--- config.mk ---
export PLATFORM = asap7
export DESIGN_NAME = sakebi_eth_rx_parser
export DESIGN_NICKNAME = d
export VERILOG_FILES = /design/src/rtl/sakebi_eth_rx_parser.sv
export SDC_FILE = /design/constraint.sdc
export NUM_CORES = 1
export LEC_CHECK = 0
export BUFFER_PORTS_ARGS = -buffer_cell BUFx2_ASAP7_75t_R
export CAP_MARGIN = 25
export CORE_MARGIN = 1.5
export CORE_UTILIZATION = 30
export CORNER = TC
export CTS_CLUSTER_DIAMETER = 30
export DETAILED_ROUTE_END_ITERATION = 16
export MAX_ROUTING_LAYER = M5
export PLACE_DENSITY_LB_ADDON = 0.12
export SLEW_MARGIN = 0
export SYNTH_ARGS = -nofsm -noshare
export SYNTH_HDL_FRONTEND = slang
export SYNTH_SLANG_ARGS = --single-unit
--- constraint.sdc ---
# times in ps, capacitances in fF
create_clock -name i_axis_ACLK -period 750 [get_ports i_axis_ACLK]
set_clock_uncertainty 10 [all_clocks]
set_input_delay 0 -clock i_axis_ACLK [delete_from_list [all_inputs] [get_ports i_axis_ACLK]]
set_output_delay 0 -clock i_axis_ACLK [all_outputs]
set_load 0.5 [all_outputs]
--- src/rtl/sakebi_eth_rx_parser.sv ---
// Ethernet receive parser: frames the post-SFD byte stream on idle gaps, captures
// and filters the header, and forwards the payload with the 4-byte FCS removed.
module sakebi_eth_rx_parser #(
  parameter logic [47:0] LOCAL_MAC  = 48'h02_00_00_00_00_01,
  parameter int unsigned GAP_CYCLES = 16,
  parameter int unsigned MAX_BYTES  = 1522
) (
  input  logic        i_axis_ACLK,
  input  logic        i_axis_ARESETn,
  input  logic        i_axis_TVALID,
  output logic        o_axis_TREADY,
  input  logic [7:0]  i_axis_TDATA,
  output logic        o_maxis_TVALID,
  input  logic        i_maxis_TREADY,
  output logic [7:0]  o_maxis_TDATA,
  output logic        o_maxis_TLAST,
  output logic [47:0] o_dst_mac,
  output logic [47:0] o_src_mac,
  output logic [15:0] o_ethertype,
  output logic        o_hdr_valid,
  output logic        o_frame_drop,
  output logic        o_runt,
  output logic        o_oversize
);

  typedef enum logic [2:0] {
    StIdle,
    StHdr,
    StPayload,
    StClose,
    StDiscard
  } state_e;

  localparam logic [7:0]  GapLast  = 8'(GAP_CYCLES - 1);
  localparam logic [47:0] BcastMac = 48'hFFFF_FFFF_FFFF;
  // Smallest frame with at least one payload byte: 14 header + 1 + 4 FCS.
  localparam logic [10:0] MinBytes = 11'd19;

  state_e          state_q, state_d;
  logic [10:0]     bcnt_q, bcnt_d;
  logic [7:0]      gcnt_q, gcnt_d;
  logic [4:0][7:0] sr_q, sr_d;
  logic [2:0]      hcnt_q, hcnt_d;
  logic            out_valid_q, out_valid_d;
  logic [7:0]      out_data_q, out_data_d;
  logic            out_last_q, out_last_d;
  logic [47:0]     dst_q, dst_d;
  logic [47:0]     src_q, src_d;
  logic [15:0]     type_q, type_d;
  logic            hdr_valid_q, hdr_valid_d;
  logic            drop_q, drop_d;
  logic            runt_q, runt_d;
  logic            oversize_q, oversize_d;

  logic full;
  logic out_free;
  logic accept;
  logic frame_end;
  logic dst_match;

  assign full      = (hcnt_q == 3'd5);
  assign out_free  = !out_valid_q || i_maxis_TREADY;
  assign accept    = i_axis_TVALID && o_axis_TREADY;
  assign frame_end = !i_axis_TVALID && (gcnt_q == GapLast);
  assign dst_match = (dst_q == LOCAL_MAC) || (dst_q == BcastMac);

  // Upstream ready: only the payload holdback and the close phase can apply backpressure.
  always_comb begin
    o_axis_TREADY = 1'b1;
    unique case (state_q)
      StPayload: o_axis_TREADY = !full || out_free;
      StClose:   o_axis_TREADY = 1'b0;
      default:   o_axis_TREADY = 1'b1;
    endcase
  end

  // Next-state, counters, header capture, holdback and output register.
  always_comb begin
    state_d     = state_q;
    bcnt_d      = bcnt_q;
    gcnt_d      = gcnt_q;
    sr_d        = sr_q;
    hcnt_d      = hcnt_q;
    out_valid_d = out_valid_q;
    out_data_d  = out_data_q;
    out_last_d  = out_last_q;
    dst_d       = dst_q;
    src_d       = src_q;
    type_d      = type_q;
    hdr_valid_d = 1'b0;
    drop_d      = 1'b0;
    runt_d      = 1'b0;
    oversize_d  = 1'b0;

    if (out_valid_q && i_maxis_TREADY) begin
      out_valid_d = 1'b0;
    end

    // Gap counter saturates so a long idle period cannot wrap into a false frame end.
    if (accept) begin
      gcnt_d = 8'd0;
    end else if (!i_axis_TVALID && gcnt_q != 8'hFF) begin
      gcnt_d = gcnt_q + 8'd1;
    end

    if (accept) begin
      if (state_q == StIdle) begin
        bcnt_d = 11'd1;
      end else if (bcnt_q != 11'h7FF) begin
        bcnt_d = bcnt_q + 11'd1;
      end
    end

    // Header fields shift in MSB-first so the first byte lands in the top byte lane.
    if (accept && (state_q == StIdle || (state_q == StHdr && bcnt_q < 11'd6))) begin
      dst_d = {dst_q[39:0], i_axis_TDATA};
    end else if (accept && state_q == StHdr && bcnt_q < 11'd12) begin
      src_d = {src_q[39:0], i_axis_TDATA};
    end else if (accept && state_q == StHdr) begin
      type_d = {type_q[7:0], i_axis_TDATA};
    end

    unique case (state_q)
      StIdle: begin
        if (accept) begin
          state_d = StHdr;
        end
      end
      StHdr: begin
        if (accept && bcnt_q == 11'd13) begin
          if (dst_match) begin
            hdr_valid_d = 1'b1;
            state_d     = StPayload;
          end else begin
            drop_d  = 1'b1;
            state_d = StDiscard;
          end
        end else if (frame_end) begin
          runt_d  = 1'b1;
          state_d = StIdle;
        end
      end
      StPayload: begin
        if (accept) begin
          sr_d = {sr_q[3:0], i_axis_TDATA};
          // Ready guarantees the output register is free whenever the holdback is full.
          if (full) begin
            out_valid_d = 1'b1;
            out_data_d  = sr_q[4];
            out_last_d  = 1'b0;
          end else begin
            hcnt_d = hcnt_q + 3'd1;
          end
        end else if (frame_end) begin
          if (bcnt_q >= MinBytes) begin
            state_d = StClose;
          end else begin
            runt_d  = 1'b1;
            hcnt_d  = 3'd0;
            state_d = StIdle;
          end
        end
      end
      StClose: begin
        // A valid TLAST byte in the output register marks the wait-for-acceptance phase.
        if (out_valid_q && out_last_q) begin
          if (i_maxis_TREADY) begin
            oversize_d = (32'(bcnt_q) > MAX_BYTES);
            state_d    = StIdle;
          end
        end else if (out_free) begin
          out_valid_d = 1'b1;
          out_data_d  = sr_q[4];
          out_last_d  = 1'b1;
          hcnt_d      = 3'd0;
        end
      end
      StDiscard: begin
        if (frame_end) begin
          state_d = StIdle;
        end
      end
      default: state_d = StIdle;
    endcase
  end

  // State register with synchronous active-low reset.
  always_ff @(posedge i_axis_ACLK) begin
    if (!i_axis_ARESETn) begin
      state_q     <= StIdle;
      bcnt_q      <= 11'd0;
      gcnt_q      <= 8'd0;
      sr_q        <= '0;
      hcnt_q      <= 3'd0;
      out_valid_q <= 1'b0;
      out_data_q  <= 8'd0;
      out_last_q  <= 1'b0;
      dst_q       <= 48'd0;
      src_q       <= 48'd0;
      type_q      <= 16'd0;
      hdr_valid_q <= 1'b0;
      drop_q      <= 1'b0;
      runt_q      <= 1'b0;
      oversize_q  <= 1'b0;
    end else begin
      state_q     <= state_d;
      bcnt_q      <= bcnt_d;
      gcnt_q      <= gcnt_d;
      sr_q        <= sr_d;
      hcnt_q      <= hcnt_d;
      out_valid_q <= out_valid_d;
      out_data_q  <= out_data_d;
      out_last_q  <= out_last_d;
      dst_q       <= dst_d;
      src_q       <= src_d;
      type_q      <= type_d;
      hdr_valid_q <= hdr_valid_d;
      drop_q      <= drop_d;
      runt_q      <= runt_d;
      oversize_q  <= oversize_d;
    end
  end

  assign o_maxis_TVALID = out_valid_q;
  assign o_maxis_TDATA  = out_data_q;
  assign o_maxis_TLAST  = out_last_q;
  assign o_dst_mac      = dst_q;
  assign o_src_mac      = src_q;
  assign o_ethertype    = type_q;
  assign o_hdr_valid    = hdr_valid_q;
  assign o_frame_drop   = drop_q;
  assign o_runt         = runt_q;
  assign o_oversize     = oversize_q;

endmodule

==> results.sh, run 1 <==
export IMPL_status="completed"
export IMPL_placedCellCount=1233
export IMPL_critPathBufInv=2
export IMPL_drt_pre_antenna_iters=6
export IMPL_cts_max_level=4
export IMPL_timing_critical_path_from_type="flop"
export IMPL_rr_endpoint="o_dst_mac[18]"
export IMPL_post_synth_cell_area_avg_sq_um=0.1260
export IMPL_fmaxAchievable_mhz=1870
export IMPL_synth_sequential_area_ratio_pct=43.64
export IMPL_cp_data_arrival_time_ps=608
export IMPL_max_cap_viol_count=0
export IMPL_setup_worst_path_end_class="flop"
export IMPL_floorplan_initialDensity_pct=30.64
export IMPL_cts_inserted_buffers=17
export IMPL_post_cts_resize_count=0
export IMPL_routed_wirelength_microns=3129
export IMPL_maximum_fanout_encountered_on_the_critical_timing_path=49
export IMPL_postCtsSetupRepairBufs=0
export IMPL_drt_drc_violations_left=0
export IMPL_startpoint_of_the_worst_slack_reg_to_reg_timing_path="state_q[0]"
export IMPL_antenna_cell_count=0
export IMPL_final_max_slew_violation_count=0
export IMPL_grt_pass1_wl_microns=4715
export IMPL_timing_final_crit_period_ps=534.8
export IMPL_irDropWorstVdd_v=0.002028
export IMPL_grt_ovfl_total=0
export IMPL_final_min_period_over_clock_period_pct=71.30
export IMPL_dp_hpwl_microns=2106
export IMPL_post_synth_num_cell_types=34
export IMPL_crit_path_top_delay_cell="DFFHQNx1_ASAP7_75t_R"
export IMPL_cts_sinks=191
export IMPL_vias=9004
export IMPL_grt_max_degree=128
export IMPL_syn_inst=1013
export IMPL_grt_use_total_pct=8.888
export IMPL_critical_path_cell_sequence="INVx1, OR2x2, OA21x2, NOR2x1, BUFx3, OA211x2"
export IMPL_power_density_nw_per_um2=4771
export IMPL_synth_fp_nets=1025
export IMPL_slew_limit_headroom_pct=33.31
export IMPL_syn_to_final_growth_pct=14.84
export IMPL_startpoint="state_q[0]"
export IMPL_drt_iter0_drc=191
export IMPL_synth_ff_type="DFFHQNx1_ASAP7_75t_R"
export IMPL_worstSetupPathDepth=6
export IMPL_final_cell_mix="DFFHQNx1_ASAP7_75t_R (191), BUFx2_ASAP7_75t_R (183), INVx1_ASAP7_75t_R (174)"
export IMPL_power_leakage_nw=148.5
export IMPL_most_common_library_cell_in_the_layout_ignoring_fill_and_taps="DFFHQNx1_ASAP7_75t_R"
export IMPL_clock_latency_ps=92
export IMPL_tritoncts="done"
export IMPL_criticalPathCategory="flop to flop"
export IMPL_avgRoutedWirePerCell_microns=2.387
export IMPL_timing_critical_path_max_delay_family="compound AO/OA/AOI/OAI gates"
export IMPL_worst_r2r_setup_slack_ps=215
export IMPL_synth_yosys_warnings=1
export IMPL_place_congestion=0.5712
export IMPL_first_global_vias=8127
export IMPL_final_antenna_net_count=0
export IMPL_timing_setup_tns_ps=0
export IMPL_hold_viol_final=0
export IMPL_port_buffers=138
export IMPL_layout_filler_cells=2035
export IMPL_fp_row_count=75
export IMPL_layout_drive_gt1_share_pct=48.06
export IMPL_clk_pin_slew_ps=19
export IMPL_chip_width_microns=23.63
export IMPL_setup_viol=0
export IMPL_grt_setup_unrepaired="no"
export IMPL_slowest_delay_ps=100
export IMPL_cp_data_required_time_ps=823
export IMPL_finish_cell_count_without_fillers=1311
export IMPL_max_buffers_root_to_sink=2
export IMPL_timing_critical_path_to="o_dst_mac[18]"
export IMPL_die_h_microns=23.63
export IMPL_min_delay_path_class="input port to flop"
export IMPL_synthesis_area_sq_um=127.6
export IMPL_worst_slew_pin_slew_ps=213.4
export IMPL_fp_dieArea_sq_um=558.2
export IMPL_ys_async_sr_fraction_pct=0
export IMPL_core_area_sq_um=416.6
export IMPL_r2r_cell_count=6
export IMPL_top_level_ports=139
export IMPL_yosys_register_bits=191
export IMPL_avgViaCountPerCell=6.868
export IMPL_number_of_nets_in_the_finished_design=1160
export IMPL_cts_root_buffer_cell="BUFx4_ASAP7_75t_R"
sequential cells by signal (all words and copies together) (netlist names), 3 cells and up:
name and cells:
bcnt_q 11, gcnt_q 8, hcnt_q 3, o_dst_mac 48, o_ethertype 16, o_maxis_TDATA 8, o_src_mac 48, sr_q 40
state_q 3
how the worst min path moves through the flow:
stage	cells past startpoint	to	slack (ps)	start
floorplan	1	sr_q[0]	9	i_axis_TDATA[0]
global placement	3	gcnt_q[0]	38	i_axis_TVALID
detailed placement	3	gcnt_q[0]	38	i_axis_TVALID
CTS	7	hcnt_q[0]	0.3	i_maxis_TREADY
global route	6	o_src_mac[7]	0.6	i_axis_TDATA[7]
finish	6	o_src_mac[0]	8	i_axis_TDATA[0]
synth_stat cells (3+ instances only):
| cell | number | area, sq um |
|---|---|---|
| OAI21x1_ASAP7_75t_R | 16 | 1.866 |
| OA211x2_ASAP7_75t_R | 121 | 14.11 |
| INVx1_ASAP7_75t_R | 174 | 7.611 |
| BUFx2_ASAP7_75t_R | 57 | 4.155 |
| NOR3x1_ASAP7_75t_R | 3 | 0.4811 |
| AND3x1_ASAP7_75t_R | 17 | 1.487 |
| OR4x1_ASAP7_75t_R | 14 | 1.429 |
| BUFx3_ASAP7_75t_R | 14 | 1.225 |
| NAND2x1_ASAP7_75t_R | 39 | 3.412 |
| AO21x1_ASAP7_75t_R | 20 | 1.750 |
| OR2x2_ASAP7_75t_R | 42 | 3.674 |
| AND4x1_ASAP7_75t_R | 18 | 1.837 |
| AND2x2_ASAP7_75t_R | 103 | 9.010 |
| AND5x1_ASAP7_75t_R | 8 | 0.9331 |
| DFFHQNx1_ASAP7_75t_R | 191 | 55.70 |
| OR3x1_ASAP7_75t_R | 60 | 5.249 |
| OA21x2_ASAP7_75t_R | 59 | 6.022 |
| AOI211x1_ASAP7_75t_R | 6 | 1.050 |
| NOR2x1_ASAP7_75t_R | 18 | 1.575 |
| OR5x1_ASAP7_75t_R | 11 | 1.283 |
| AO32x1_ASAP7_75t_R | 3 | 0.3499 |
cell type report:
class / instances / area (sq um) / share of cell area [%]
clock buffer: 22 / 4.768 / 3.253
clock inverter: 10 / 1.443 / 0.9848
inverter: 174 / 7.611 / 5.192
multi-input combinational: 576 / 58.84 / 40.15
sequential: 191 / 55.70 / 38.00
tap: 150 / 4.374 / 2.984
timing repair buffer: 188 / 13.84 / 9.440
worst min-delay path, delay by kind of cell:
kind	cells	cell delay [ps]
AND/OR/NAND/NOR	1	24
AO/OA/AOI/OAI	1	22
buffers and inverters	4	75
what timing repair did:
| item | in CTS | in global routing |
|---|---|---|
| hold buffers | 45 | 1 |
| hold endpoints to repair | 100 | 1 |
| endpoints found under the setup margin | 0 | 0 |
cell families (layout without fill, tap and decap cells):
group	after synthesis	after routing	synth area share [%]
compound gates	239	239	21.74
simple gates	335	335	24.10
xor+xnor	2	2	0.2513
flops	191	191	43.64
buf+inv	246	394	10.27
per-layer routing:
layer | global-route usage (%) | vias up | wire [microns]
M1 | - | 3668 | -
M2 | 15.88 | 4869 | 1369
M3 | 12.85 | 366 | 1451
M4 | 2.000 | 101 | 177
M5 | 2.759 | 0 | 130
M6 | - | 0 | 0
M7 | - | - | 0
power breakdown:
group	switching [W]	internal (W)	total (W)
clock network	0.000125	0.000142	0.000266
registers	0.0000118	0.000322	0.000333
logic	0.0000522	0.0000472	0.0000995
total	0.000189	0.000510	0.000699
per-stage QoR:
stage	instance area, sq um	setup slack (ps)	power (W)	hold slack [ps]	util, %
6_report	146.6	215.2	0.0006993	7.954	35.18
5_1_grt	146.6	192.1	0.0007196	0.5900	35.18
4_1_cts	146.5	226.9	0.0007047	0.3007	35.16
3_5_place_dp	137.0	234.9	0.0004416	37.74	32.89
3_3_place_gp	137.0	235.8	0.0004420	37.51	32.89
2_1_floorplan	127.6	446.3	0.0004181	9.403	-
(Power assumes the default switching activity.)
==> inputs of run 2 (changes only) <==
==> constraint.sdc (replaced) <==
# times in ps, capacitances in fF
create_clock -name i_axis_ACLK -period 528 [get_ports i_axis_ACLK]
set_clock_uncertainty 10 [all_clocks]
set_input_delay 0 -clock i_axis_ACLK [delete_from_list [all_inputs] [get_ports i_axis_ACLK]]
set_output_delay 0 -clock i_axis_ACLK [all_outputs]
set_load 0.5 [all_outputs]
==> run 2 against run 1 <==
Effect of this change: first-iteration DRC count shrank 3.1%; cell area increased by 0.88%; register-to-register slack worse by 63 ps; critical path depth grew 1; clock power grew 55%; global-route usage decreased by 0.14 points; sequential power rose by 42%; die area stayed put; highest routed layer unchanged.
==> results.sh, run 2 (synthesis results as in run 1) <==
export IMPL_status="completed"
export IMPL_min_delay_worst_endpoint="sr_q[5]"
export IMPL_chip_width_microns=23.63
export IMPL_timing_critical_path_from_type="flop"
export IMPL_number_of_nets_in_the_finished_design=1168
export IMPL_critical_path_cell_sequence="OR2x2, OR5x1, AND2x2, NAND2x1, BUFx3, OA211x2, BUFx2"
export IMPL_clock_latency_ps=89
export IMPL_postPlaceCellArea_sq_um=137.5
export IMPL_layout_drive_gt1_share_pct=48.42
export IMPL_power_density_nw_per_um2=6959
export IMPL_setup_worst_path_end_class="flop"
export IMPL_final_cell_mix="DFFHQNx1_ASAP7_75t_R (191), BUFx2_ASAP7_75t_R (187), INVx1_ASAP7_75t_R (174)"
export IMPL_fmaxAchievable_mhz=2659
export IMPL_max_cap_viol_count=0
export IMPL_die_h_microns=23.63
export IMPL_power_leakage_nw=151.4
export IMPL_final_min_period_over_clock_period_pct=71.23
export IMPL_fin_area_sq_um=147.9
export IMPL_fp_row_count=75
export IMPL_dp_hpwl_microns=2139
export IMPL_syn_to_final_growth_pct=15.86
export IMPL_min_delay_start="i_axis_TDATA[5]"
export IMPL_grt_max_degree=116
export IMPL_avgRoutedWirePerCell_microns=2.394
export IMPL_clk_pin_slew_ps=19
export IMPL_max_buffers_root_to_sink=2
export IMPL_top_level_ports=139
export IMPL_final_antenna_net_count=0
export IMPL_grt_ovfl_total=0
export IMPL_first_global_vias=8171
export IMPL_irDropWorstVdd_v=0.002306
export IMPL_cts_sinks=191
export IMPL_drt_pre_antenna_iters=4
export IMPL_port_buffers=138
export IMPL_place_congestion=0.5963
export IMPL_hold_depth=5
export IMPL_core_area_sq_um=416.6
export IMPL_fp_dieArea_sq_um=558.2
export IMPL_cts_inserted_buffers=17
export IMPL_criticalPathCategory="flop to flop"
export IMPL_avgViaCountPerCell=6.874
export IMPL_vias=9067
export IMPL_multi_input_comb_area_sq_um=58.84
export IMPL_cp_data_arrival_time_ps=440
export IMPL_crit_path_top_delay_cell="DFFHQNx1_ASAP7_75t_R"
export IMPL_rr_endpoint="sr_q[6]"
export IMPL_setup_viol=0
export IMPL_regArea_sq_um=55.70
export IMPL_drt_iter0_drc=185
export IMPL_grt_pass1_wl_microns=4723
export IMPL_floorplan_initialDensity_pct=30.64
export IMPL_r2r_cell_count=7
export IMPL_startpoint_of_the_worst_slack_reg_to_reg_timing_path="hcnt_q[0]"
export IMPL_layout_filler_cells=2000
export IMPL_cts_root_buffer_cell="BUFx4_ASAP7_75t_R"
export IMPL_maximum_fanout_encountered_on_the_critical_timing_path=31
export IMPL_worst_r2r_setup_slack_ps=152
export IMPL_routed_wirelength_microns=3158
export IMPL_timing_final_crit_period_ps=376.1
export IMPL_cp_data_required_time_ps=592
export IMPL_most_common_library_cell_in_the_layout_ignoring_fill_and_taps="DFFHQNx1_ASAP7_75t_R"
export IMPL_grt_setup_unrepaired="no"
export IMPL_slowest_delay_ps=80
export IMPL_hold_viol_final=0
export IMPL_drt_drc_violations_left=0
export IMPL_timing_setup_tns_ps=0
export IMPL_cts_max_level=4
export IMPL_final_max_slew_violation_count=0
export IMPL_worst_slew_pin_slew_ps=214.5
export IMPL_tritoncts="done"
export IMPL_grt_use_total_pct=8.752
export IMPL_antenna_cell_count=0
export IMPL_pwr_total_w=0.001029
export IMPL_min_delay_path_class="input port to flop"
export IMPL_slew_limit_headroom_pct=32.97
## run 2: changes by cell type in the layout (fill, tap and decap cells not counted), sizes merged
cell     change
INV          +1
BUF          +8
CKINVDC      -1
## run 2: final cells by class
type | instances | share of cell area, %
clock buffer | 22 | 3.599
clock inverter | 10 | 0.9268
inverter | 174 | 5.147
multi-input combinational | 576 | 39.80
sequential | 191 | 37.67
tap | 150 | 2.958
timing repair buffer | 196 | 9.909
## run 2: repair_timing
item,4_1_cts,5_1_grt
hold endpoints to repair,91,0
resized for setup,0,0
setup endpoints to repair,0,0
hold buffers,50,0
setup buffers,0,0
## run 2: worst max path at each step
stage / from / to / depth (start not counted)
final: hcnt_q[0] / sr_q[6] / 7
after global routing: hcnt_q[0] / sr_q[6] / 7
after CTS: hcnt_q[0] / sr_q[6] / 7
after detailed placement: state_q[1] / o_dst_mac[41] / 6
after global placement: hcnt_q[1] / sr_q[38] / 5
after floorplan: hcnt_q[0] / sr_q[0] / 7
## run 2: worst max-delay path, delay by kind of cell, from the launching register on
kind	cells	cell delay (ps)
AOI/OAI and AO/OA	1	41
buffers and inverters	2	62
and+or+nand+nor	4	161
DFF	1	80
## run 2: metrics by stage
step           hold slack (ps)  worst slack, ps  utilization, %  cells
6_report                 3.639            151.9           35.49   1319
3_3_place_gp             37.47            167.6           33.01   1237
5_1_grt                  1.081            139.8           35.49   1319
4_1_cts                 0.4372            152.3           35.49   1319
2_1_floorplan            9.403            224.3               -   1013
3_5_place_dp             37.28            166.2           33.01   1237
## run 2: power breakdown
part           internal [W]  total, W  leakage [nW]  switching (W)
clock              0.000230  0.000413          9.79       0.000183
sequential         0.000456  0.000472          42.1      0.0000160
combinational     0.0000682  0.000144          99.5      0.0000759
total              0.000754   0.00103           151       0.000275
## run 2: layer usage
| layer | routed length [microns] | GRT usage, % | up-vias |
|---|---|---|---|
| M4 | 178 | 1.993 | 99 |
| M1 | - | - | 3683 |
| M6 | 0 | - | 0 |
| M2 | 1398 | 16.06 | 4908 |
| M3 | 1477 | 12.96 | 377 |
| M7 | 0 | - | - |
| M5 | 103 | 1.804 | 0 |
==> inputs of run 3 (changes only) <==
--- a/config.mk
+++ b/config.mk
@@ -5,6 +5,7 @@
 export SDC_FILE = /design/constraint.sdc
 export NUM_CORES = 1
 export LEC_CHECK = 0
+export ABC_AREA = 1
 export BUFFER_PORTS_ARGS = -buffer_cell BUFx2_ASAP7_75t_R
 export CAP_MARGIN = 25
 export CORE_MARGIN = 1.5
==> constraint.sdc (replaced) <==
# times in ps, capacitances in fF
create_clock -name i_axis_ACLK -period 350 [get_ports i_axis_ACLK]
set_clock_uncertainty 10 [all_clocks]
set_input_delay 0 -clock i_axis_ACLK [delete_from_list [all_inputs] [get_ports i_axis_ACLK]]
set_output_delay 0 -clock i_axis_ACLK [all_outputs]
set_load 0.5 [all_outputs]
==> run 3 against run 2 <==
Effect of this change: first-iteration DRC count down 18%; critical path type unchanged; utilization about the same; cell area up 13%; largest cell class unchanged; area after synthesis up 12%; via count grew 4.5%; non-clock buffer count increased by 30.
==> results.sh, run 3 <==
export IMPL_synth_commonest_cells="DFFHQNx1_ASAP7_75t_R (191), INVx1_ASAP7_75t_R (164), NOR2x1_ASAP7_75t_R (144), NAND2x1_ASAP7_75t_R (142), OAI21x1_ASAP7_75t_R (127)"
export IMPL_postCtsSetupRepairBufs=0
export IMPL_layout_drive_gt1_share_pct=26.74
export IMPL_power_clock_fraction_pct=26.2
export IMPL_synth_ff_type="DFFHQNx1_ASAP7_75t_R"
export IMPL_power_sequential_fraction_pct=38.2
export IMPL_hold_viol_final=0
export IMPL_clock_latency_ps=88
export IMPL_final_antenna_net_count=0
export IMPL_timing_final_crit_period_ps=334.2
export IMPL_synthesis_area_sq_um=143.1
export IMPL_synth_top_cells_by_area="DFFHQNx1_ASAP7_75t_R (39%), OAI21x1_ASAP7_75t_R (10%), AOI21x1_ASAP7_75t_R (9.9%)"
export IMPL_synth_fp_nets=1173
export IMPL_preCtsSetupSlack_ps=9.328
export IMPL_pwr_total_w=0.002523
export IMPL_grt_ovfl_total=0
export IMPL_drt_iter0_drc=151
export IMPL_syn_inst=1161
export IMPL_layout_filler_cells=2341
export IMPL_synth_top_cell_area_share_pct=38.93
export IMPL_worst_r2r_setup_slack_ps=16
export IMPL_maximum_fanout_encountered_on_the_critical_timing_path=48
export IMPL_criticalPathCategory="flop to flop"
export IMPL_sum_of_m4_wire_segment_lengths_after_detailed_routing_microns=143
export IMPL_cp_data_required_time_ps=407
export IMPL_port_buffers=138
export IMPL_yosys_register_bits=191
export IMPL_setup_viol=0
export IMPL_min_delay_worst_endpoint="state_q[0]"
export IMPL_slew_limit_headroom_pct=53.10
export IMPL_worst_slew_pin_slew_ps=150.1
export IMPL_holdWs_ps=4.651
export IMPL_max_cap_viol_count=0
export IMPL_r2r_cell_count=7
export IMPL_first_global_vias=8872
export IMPL_number_of_nets_in_the_finished_design=1354
export IMPL_final_min_period_over_clock_period_pct=95.50
export IMPL_max_buffers_root_to_sink=2
export IMPL_min_delay_path_class="input port to flop"
export IMPL_synth_sequential_area_ratio_pct=38.93
export IMPL_power_leakage_nw=150.4
export IMPL_grt_use_total_pct=8.255
export IMPL_synthMostInstantiatedCell="DFFHQNx1_ASAP7_75t_R"
export IMPL_clk_pin_slew_ps=14
export IMPL_antenna_cell_count=0
export IMPL_final_max_slew_violation_count=0
export IMPL_m3_length_microns=1469
export IMPL_vias=9473
export IMPL_cts_max_level=4
export IMPL_status="completed"
export IMPL_fp_dieArea_sq_um=616.9
export IMPL_avgRoutedWirePerCell_microns=2.071
export IMPL_core_area_sq_um=471.2
export IMPL_die_h_microns=24.84
export IMPL_routed_wirelength_microns=3135
export IMPL_netSwitchingPower_w=0.0008957
export IMPL_chip_width_microns=24.84
export IMPL_rr_endpoint="o_src_mac[47]"
export IMPL_cp_data_arrival_time_ps=391
export IMPL_drt_pre_antenna_iters=3
export IMPL_comb_power_share_pct=35.6
export IMPL_multi_input_comb_area_sq_um=74.14
export IMPL_fp_row_count=80
export IMPL_post_synth_cell_area_avg_sq_um=0.1232
export IMPL_top_level_ports=139
export IMPL_grt_setup_unrepaired="yes"
export IMPL_detail_route_wirelength_m2_microns=1400
export IMPL_switching_share_pct=35.51
export IMPL_syn_to_final_growth_pct=16.88
export IMPL_fmaxAchievable_mhz=2992
export IMPL_hold_depth=6
export IMPL_post_synth_num_cell_types=28
export IMPL_most_common_library_cell_in_the_layout_ignoring_fill_and_taps="BUFx2_ASAP7_75t_R"
export IMPL_floorplan_initialDensity_pct=30.36
export IMPL_slowest_delay_ps=73
export IMPL_place_congestion=0.5800
export IMPL_min_delay_start="i_axis_TVALID"
export IMPL_startpoint_of_the_worst_slack_reg_to_reg_timing_path="state_q[1]"
export IMPL_dp_hpwl_microns=2271
export IMPL_synth_yosys_warnings=1
export IMPL_setup_worst_path_end_class="flop"
export IMPL_tritoncts="done"
export IMPL_power_density_nw_per_um2=15090
export IMPL_critical_path_cell_sequence="INVx2, OR3x1, OR3x1, OAI21x1, BUFx6f, OAI21x1, AOI21x1"
export IMPL_irDropWorstVdd_v=0.004073
export IMPL_grt_max_degree=58
export IMPL_cts_root_buffer_cell="BUFx8_ASAP7_75t_R"
export IMPL_crit_path_top_delay_cell="DFFHQNx2_ASAP7_75t_R"
export IMPL_yosys_area_top_type="DFFHQNx1_ASAP7_75t_R"
export IMPL_timing_setup_tns_ps=0
export IMPL_cts_sinks=191
export IMPL_drt_drc_violations_left=0
export IMPL_internal_power_component_w=0.001627
export IMPL_grt_pass1_wl_microns=4888
export IMPL_final_cell_mix="BUFx2_ASAP7_75t_R (191), DFFHQNx1_ASAP7_75t_R (189), INVx1_ASAP7_75t_R (163)"
export IMPL_regArea_sq_um=55.72
export IMPL_avgViaCountPerCell=6.257
export IMPL_fin_util_pct=35.49
export IMPL_timing_critical_path_from_type="flop"
export IMPL_ys_async_sr_fraction_pct=0
export IMPL_cts_inserted_buffers=17
export IMPL_worst_slack_ps=15.75
## run 3: what timing repair did
| action | in CTS | in global routing |
|---|---|---|
| hold endpoints to repair | 123 | 3 |
| endpoints found under the setup margin | 0 | 35 |
| hold buffers | 52 | 1 |
| gates resized for setup | 0 | 4 |
## run 3: cell type report
| class | count | share of cell area, % |
|---|---|---|
| Inverter | 170 | 4.551 |
| Sequential cell | 191 | 33.32 |
| Timing Repair Buffer | 226 | 10.69 |
| Tap cell | 160 | 2.790 |
| Clock inverter | 10 | 0.6888 |
| Multi-Input combinational cell | 736 | 44.34 |
| Clock buffer | 21 | 3.618 |
## run 3: worst max path at each step
stage                from  cells past startpoint         endpoint
6_report       state_q[1]                      7    o_src_mac[47]
5_1_grt        state_q[1]                     10     o_dst_mac[5]
4_1_cts        state_q[1]                      7  o_ethertype[12]
3_5_place_dp   state_q[1]                      7  o_ethertype[12]
3_3_place_gp   state_q[1]                      7  o_ethertype[11]
2_1_floorplan  state_q[0]                      9    o_dst_mac[10]
## run 3: logic make-up after synthesis
family	count (synthesis)	share of synthesized area (%)
compound gates	325	25.22
xor+xnor	4	0.4484
buf+inv	234	9.263
flops	191	38.93
simple gates	407	26.14
## run 3: worst max-delay path, delay by kind of cell (launching register included)
| kind | cells | cell delay (ps) |
|---|---|---|
| simple gates | 2 | 68 |
| buf+inv | 2 | 60 |
| flops | 1 | 73 |
| compound gates | 3 | 72 |
## run 3: per-layer routing
metal  global-route usage [%]  share of wire [%]  up-vias
M7                          -                  0        -
M6                          -                  0        0
M5                      2.526                3.9        0
M4                      1.829                4.6      115
M3                      11.99                 47      272
M2                      14.74                 45     5082
M1                          -                  -     4004
## run 3: per-stage QoR
stage	cell area [sq um]	std cells
global route	167.2	1514
finish	167.2	1514
CTS	167.1	1513
global placement	156.1	1430
floorplan	143.1	1161
detailed placement	156.1	1430
## run 3: power groups by stage
| stage | clock network (W) | registers [W] | logic [W] |
|---|---|---|---|
| 2_1_floorplan | 0 | 0.000973 | 0.000734 |
| 3_3_place_gp | 0 | 0.000987 | 0.000898 |
| 3_5_place_dp | 0 | 0.000987 | 0.000898 |
| 4_1_cts | 0.000675 | 0.000966 | 0.000912 |
| 5_1_grt | 0.000698 | 0.000974 | 0.000956 |
| 6_report | 0.000661 | 0.000965 | 0.000897 |
